`src/rtl/ram_arbiter.sv`:
```
// ram_arbiter: shares one single-port data RAM between the CPU MEM stage and a
// loader port. Round-robin arbitration with one access per cycle. A loader lock
// gives the loader burst priority, but after LOCK_MAX consecutive locked loader
// grants a waiting CPU is let through for one cycle. Read data from the RAM
// arrives one cycle after the access and is routed to the requester that issued it.
module ram_arbiter #(
   parameter int RAM_ADDRESS_BITWIDTH = 16,
   parameter int DATA_WIDTH           = 32,
   parameter int LOCK_MAX             = 16
) (
   input  logic                            clk,
   input  logic                            reset_n,
   // CPU MEM-stage port
   input  logic                            cpu_req,
   input  logic                            cpu_wren,
   input  logic [RAM_ADDRESS_BITWIDTH-1:0] cpu_address,
   input  logic [DATA_WIDTH-1:0]           cpu_write_data,
   output logic                            cpu_ack,
   output logic                            cpu_read_valid,
   output logic [DATA_WIDTH-1:0]           cpu_read_data,
   // loader port
   input  logic                            ldr_req,
   input  logic                            ldr_wren,
   input  logic [RAM_ADDRESS_BITWIDTH-1:0] ldr_address,
   input  logic [DATA_WIDTH-1:0]           ldr_write_data,
   input  logic                            ldr_lock,
   output logic                            ldr_ack,
   output logic                            ldr_read_valid,
   output logic [DATA_WIDTH-1:0]           ldr_read_data,
   // RAM side
   output logic [RAM_ADDRESS_BITWIDTH-1:0] ram_address,
   output logic [DATA_WIDTH-1:0]           ram_write_data,
   output logic                            ram_wren,
   input  logic [DATA_WIDTH-1:0]           ram_data
);

   localparam int CW = $clog2(LOCK_MAX + 1);

   typedef enum logic {ST_OPEN, ST_LOCKED} state_t;
   typedef enum logic {GR_CPU, GR_LDR} requester_t;

   state_t          r_state;
   requester_t      r_last_grant;
   logic [CW-1:0]   r_lock_count;
   logic            r_cpu_read_valid;
   logic            r_ldr_read_valid;

   logic            w_lock_full;
   logic            w_grant_cpu;
   logic            w_grant_ldr;

   assign w_lock_full = (r_lock_count == CW'(LOCK_MAX));

   // Pick at most one requester for this cycle.
   always_comb begin
      // NOTE: every always_comb output gets a default first so no path leaves it unassigned (no latch).
      w_grant_cpu = 1'b0;
      w_grant_ldr = 1'b0;
      if (r_state == ST_LOCKED && cpu_req && w_lock_full) begin
         // fairness slot: CPU has waited out a full locked burst
         w_grant_cpu = 1'b1;
      end else if (r_state == ST_LOCKED && ldr_req && ldr_lock) begin
         w_grant_ldr = 1'b1;
      end else if (cpu_req && ldr_req) begin
         // round-robin: the one that did not win last time
         if (r_last_grant == GR_LDR) w_grant_cpu = 1'b1;
         else                        w_grant_ldr = 1'b1;
      end else begin
         w_grant_cpu = cpu_req;
         w_grant_ldr = ldr_req;
      end
   end

   // Acks are suppressed while reset is held so nothing issues during reset.
   assign cpu_ack = w_grant_cpu & reset_n;
   assign ldr_ack = w_grant_ldr & reset_n;

   // Granted requester's fields drive the RAM; idle cycles drive zeros.
   always_comb begin
      ram_wren       = 1'b0;
      ram_address    = '0;
      ram_write_data = '0;
      if (cpu_ack) begin
         ram_wren       = cpu_wren;
         ram_address    = cpu_address;
         ram_write_data = cpu_write_data;
      end else if (ldr_ack) begin
         ram_wren       = ldr_wren;
         ram_address    = ldr_address;
         ram_write_data = ldr_write_data;
      end
   end

   // Arbitration FSM: lock state, burst length counter and round-robin pointer.
   always_ff @(posedge clk or negedge reset_n) begin
      if (!reset_n) begin
         r_state      <= ST_OPEN;
         r_last_grant <= GR_LDR;
         r_lock_count <= '0;
      end else begin
         // NOTE: sequential state uses non-blocking assignments so every register samples pre-edge values.
         if (cpu_ack)      r_last_grant <= GR_CPU;
         else if (ldr_ack) r_last_grant <= GR_LDR;

         case (r_state)
            ST_OPEN: begin
               if (ldr_ack && ldr_lock) begin
                  r_state      <= ST_LOCKED;
                  r_lock_count <= CW'(1);
               end
            end
            ST_LOCKED: begin
               if (!ldr_lock) begin
                  r_state      <= ST_OPEN;
                  r_lock_count <= '0;
               end else if (cpu_ack && w_lock_full) begin
                  r_lock_count <= '0;
               end else if (ldr_ack && cpu_req && !w_lock_full) begin
                  // burst length only matters while the CPU is waiting
                  r_lock_count <= r_lock_count + CW'(1);
               end
            end
            default: begin
               r_state      <= ST_OPEN;
               r_lock_count <= '0;
            end
         endcase
      end
   end

   // Remember which requester issued a read so the RAM's next-cycle data goes back to it.
   always_ff @(posedge clk or negedge reset_n) begin
      if (!reset_n) begin
         r_cpu_read_valid <= 1'b0;
         r_ldr_read_valid <= 1'b0;
      end else begin
         r_cpu_read_valid <= cpu_ack & ~cpu_wren;
         r_ldr_read_valid <= ldr_ack & ~ldr_wren;
      end
   end

   assign cpu_read_valid = r_cpu_read_valid;
   assign ldr_read_valid = r_ldr_read_valid;
   assign cpu_read_data  = r_cpu_read_valid ? ram_data : '0;
   assign ldr_read_data  = r_ldr_read_valid ? ram_data : '0;

endmodule

```
`config.mk`:
```
export PLATFORM = ihp-sg13g2
export DESIGN_NAME = ram_arbiter
export DESIGN_NICKNAME = d
export VERILOG_FILES = /design/src/rtl/ram_arbiter.sv
export SDC_FILE = /design/constraint.sdc
export NUM_CORES = 1
export LEC_CHECK = 0
export BUFFER_PORTS_ARGS = -buffer_cell sg13g2_buf_2
export CORE_MARGIN = 20
export CORE_UTILIZATION = 33
export CTS_CLUSTER_DIAMETER = 60
export CTS_CLUSTER_SIZE = 7
export DETAILED_ROUTE_END_ITERATION = 6
export GPL_ROUTABILITY_DRIVEN = 0
export GPL_TIMING_DRIVEN = 0
export PLACE_DENSITY_LB_ADDON = 0.15
export SLEW_MARGIN = 10
export SYNTH_ARGS = -nofsm -noshare
export SYNTH_HDL_FRONTEND = slang
export SYNTH_SLANG_ARGS = --single-unit
```
`constraint.sdc`:
```
create_clock -name clk -period 3 [get_ports clk]
set_input_delay 0.45 -clock clk [delete_from_list [all_inputs] [get_ports clk]]
set_output_delay 0.45 -clock clk [all_outputs]
set_load 0.02 [all_outputs]
```
== Word level (Yosys, flattened, before mapping) ==
Index checks and enable logic that the tools add are counted.

* Register bits after elaboration: 9
* Bits of input ports: 135
* Output and inout bits: 117
* Word-level logic and storage cells: 54

* $add $sub $neg: 1
* Equal/unequal tests: 3
* Multiplexer cells: 26
* Bitwise logic cells: 7
* Reduce and logical (&&, ||, !) cells: 12

{| class="wikitable"
|+ Operators with widths
! kind !! number
|-
| 32-bit 2-to-1 mux || 4
|-
| 16-bit 2-to-1 mux || 2
|-
| 5-bit 2-to-1 mux || 4
|-
| 1-bit 2-to-1 mux || 14
|-
| 5-bit one-hot mux with 2 select lines || 1
|-
| 1-bit logical AND || 9
|-
| 5-bit by 1-bit adder with 5-bit output (second input constant) || 1
|-
| 5-bit equality test (second input constant) || 1
|-
| 1-bit AND || 4
|-
| 4-bit by 2-bit != test with 1-bit output (second input constant) || 1
|-
| 1-bit NOT || 3
|-
| 2-bit != test (second input constant) || 1
|-
| 1-bit one-hot mux with 2 select lines || 1
|-
| 2-bit AND reduction || 1
|-
| 2-bit nonzero test || 1
|-
| 1-bit logical NOT || 1
|}

== Logic depth before layout (Yosys ltp) ==
* Depth after elaboration: 11
* Depth in mapped cells: 6
* Gate-level depth less buffers: 4

== Worst setup path before layout ==
No wires, ideal clock.

* Path kind: input to output
* From: input port ldr_lock
* To: output port ram_address[0]
* Arrival: 1,107 ps
* Required time: 2,550 ps
* Slack: 1,443 ps
* Stages on the path: 6
* Buffers on the path: 2
* Path through: nand2_1 -> a21oi_1 -> buf_1 -> buf_1 -> nand3_1 -> o21ai_1

* Word-level cells in the longest chain between the ends: 6
* Elaborated cells between the ends (all ways): 9
* Classes of those cells: mux: 6; bitwise: 2; reduce/logical: 1

{| class="wikitable"
|+ RTL lines
! what !! line !! RTL
|-
| start, declared || 26 || <nowiki>input logic ldr_lock,</nowiki>
|-
| 1-bit logical AND * || 62 || <nowiki>end else if (r_state == ST_LOCKED && ldr_req && ldr_lock) begin</nowiki>
|-
| 1-bit 2-to-1 mux || 62 ||
|-
| 1-bit 2-to-1 mux || 59 || <nowiki>if (r_state == ST_LOCKED && cpu_req && w_lock_full) begin</nowiki>
|-
| 1-bit AND || 76 || <nowiki>assign ldr_ack = w_grant_ldr & reset_n;</nowiki>
|-
| 16-bit 2-to-1 mux || 87 || <nowiki>end else if (ldr_ack) begin</nowiki>
|-
| 16-bit 2-to-1 mux * || 83 || <nowiki>if (cpu_ack) begin</nowiki>
|-
| end, declared || 31 || <nowiki>output logic [RAM_ADDRESS_BITWIDTH-1:0] ram_address,</nowiki>
|}

Mark *: on every way between the ends. The rest lies on a longest branch, timed or not.

== Final worst setup path ==
* From: input port reset_n
* To: output port ram_write_data[27]

* Word-level cells in the longest chain between the ends: 3
* Elaborated cells between the ends (all ways): 4
* Classes of those cells: mux: 2; bitwise: 2

{| class="wikitable"
|+ RTL lines
! what !! line !! RTL
|-
| start, declared || 12 || <nowiki>input logic reset_n,</nowiki>
|-
| 1-bit AND || 76 ||
|-
| 32-bit 2-to-1 mux || 87 ||
|-
| 32-bit 2-to-1 mux * || 83 ||
|-
| end, declared || 32 || <nowiki>output logic [DATA_WIDTH-1:0] ram_write_data,</nowiki>
|}

Marks and branches as above.

==> flow_summary.toml <==
[setup_path]
cpLargestDelayFamily = "buffers and inverters"
cp_common_cell = "buf_1"
slowest_stage = "buf_1"
cp_data_arrival_time_ns = 1.62
critPathBufInv = 6
slowest_delay_ns = 0.17
critical_path_class = "in2out"
r2r_end = "r_last_grant"
cp.required_ns = 2.55
critPathLaunchType = "primary input"
reg2reg_setup_slack_ns = 1.73
cp_max_fo = 8
crit_path_cell_trace = "buf_2, buf_1, nand2_1, a21oi_1, buf_1, buf_1, buf_1, nand3_1, o21ai_1, buf_2"
worstReg2RegStart = "r_lock_count[1]"
end_kind = "output port"
r2r_cells = 7

[sta]
slew_violations = 0
period_share = 0.691
fmax_mhz = 482
hold_ws_ns = 0.336
drv_fanout = 0
grt_setup_unrepaired = "no"
worst_pin_slew_ns = 0.214
finClkSkew_ns = 0.00470
finalHoldViolations = 0
tns_ns = 0
maxSlewHeadroom = 0.915
setup-violations-final = 0
min_period_ns = 2.07

[detailed_routing]
via_per_inst = 4.85
ant_nets = 0
drt-total-wl_mm = 14.4
num_vias = 2796
drc_errors = 0
drt_iter0_drc = 214
post_drt_wl_per_cell_um = 25.0
firstDrtPassIters = 4

[global_route]
overflow = 0
grt_max_degree = 9
grt_pass1_wl_mm = 20.1
grt_pass1_vias = 2724
antenna_found_initial = 0
track_usage = 0.103

[cts]
htreeDepth = 1
max-clock-path-buffers = 2
cts_setup_buffers = 0
clockRootBuffer = "buf_4"
clk_latency_ns = 0.17
post_cts_resized = 0
cts.sinks = 9
cts_tree = "done"
clk_pin_slew_ns = 0.04
cts_made_buffers = 3
cts_hold_buf = 0

[pwr]
leakage_uw = 0.223
p_per_area_nw_per_um2 = 95.1
vdd_drop_max_mv = 1.35

[placed_design]
dpl.hpwl_mm = 13.0
io_buffers = 251

[finish]
fillers = 527
nNetsFinal = 713
area_delta_synth_final_pct = 85.2
antenna_cells = 0
layout-drive-gt1-share = 0.464

[status]
status = "completed"

[hold_path]
hold_end = "r_last_grant"
hold_path_class = "reg2reg"
min_delay_path_depth = 2
hold_start = "r_last_grant"

[synthesis]
netlist_area_um2 = 2930
yosysTopAreaCell = "and2_1"
netlist_instances = 299
syn_avg_cell_area_um2 = 9.79
ys_top_cells_by_area = "and2_1 21%, o21ai_1 18%, nand3_1 16%"
netlist.area_leader.share = 0.211
ys_types = 20
synth_nets = 434
ys_ff_latch = 9
seq_area_frac_synth = 0.151
yosys_warnings = 1

[floorplanning]
coreArea_um2 = 8490
die_w_um = 134
rows = 24
nWellTaps = 0
start_util = 0.345
io_pins = 252
die_h_um = 134
die_area_um2 = 18000

[run]
drv_cap = 0
-- synthesized netlist by cell type --
cell,instances
nor4_2,1
buf_2,7
nand4_1,2
nand2_1,5
o21ai_1,59
nor2_1,4
nand3_1,53
nor2b_1,5
a21oi_1,4
dfrbpq_1,9
buf_8,1
nand2b_1,2
a221oi_1,2
buf_4,5
and3_1,2
and2_1,68
and4_1,1
buf_1,14
nand3b_1,2
inv_1,53
-- worst min-delay path, cell delays in order, from the launching register on --
cell and delay [ns]:
dfrbpq_1 0.21, inv_1 0.04, o21ai_1 0.05
-- cell type report --
class	instances	area (um2)	area share
Inverter	53	288	0.0532
Clock buffer	3	43.5	0.00803
Multi-Input combinational cell	210	1940	0.357
Buffer	27	261	0.0482
Timing Repair Buffer	274	2440	0.451
Sequential cell	9	441	0.0814
Clock inverter	1	5.44	0.00100
-- cell families after synthesis --
logic type	Yosys count	synth area share
flip-flops	9	0.151
AND/OR/NAND/NOR	145	0.456
AO/OA/AOI/OAI	65	0.205
buffers and inverters	80	0.188
-- per-layer routing --
layer / up-vias / wire length [um] / part of all wire / GRT usage
Metal1: 1527 / - / - / -
Metal2: 1225 / 7270 / 0.50 / 0.251
Metal3: 44 / 6930 / 0.48 / 0.171
Metal4: 0 / 202 / 0.014 / 0
Metal5: - / 0 / 0 / 0
-- registers in the layout, indices dropped and copies added (netlist names) --
| register | flops |
|---|---|
| ldr_read_valid | 1 |
| cpu_read_valid | 1 |
| r_state | 1 |
| r_lock_count | 5 |
| r_last_grant | 1 |
-- per-stage QoR --
| stage | utilization | std cells | power (uW) | area, um2 | worst slack, ns |
|---|---|---|---|---|---|
| final | 0.638 | 577 | 516 | 5420 | 0.927 |
| after global placement | 0.613 | 550 | 440 | 5200 | 1.11 |
| after floorplan | - | 299 | 308 | 2930 | 1.44 |
| after global routing | 0.638 | 577 | 544 | 5420 | 0.773 |
| after detailed placement | 0.632 | 573 | 451 | 5370 | 0.945 |
| after CTS | 0.638 | 577 | 517 | 5420 | 0.937 |
-- worst max path at each step --
stage | startpoint | end | slack (ns) | depth (start not counted)
finish | reset_n | ram_write_data[27] | 0.93 | 10
global route | reset_n | ram_write_data[27] | 0.77 | 10
CTS | reset_n | ram_write_data[30] | 0.94 | 10
detailed placement | reset_n | ram_write_data[30] | 0.95 | 10
global placement | reset_n | ram_write_data[13] | 1.11 | 8
floorplan | ldr_lock | ram_address[0] | 1.44 | 6
-- report_power, final --
part / internal [uW] / switching [uW]
clock network: 37.6 / 26.8
logic: 125 / 145
registers: 174 / 7.70
-- cells in the final DEF (no fill, tap or decap), types with 5 or more instances in the layout --
cell,n
buf_4,8
nor2b_1,5
inv_1,54
nand3_1,53
buf_2,258
buf_1,37
and2_1,68
dfrbpq_1,9
o21ai_1,59
nand2_1,5
Note: power is estimated with default switching activity, not from simulation.
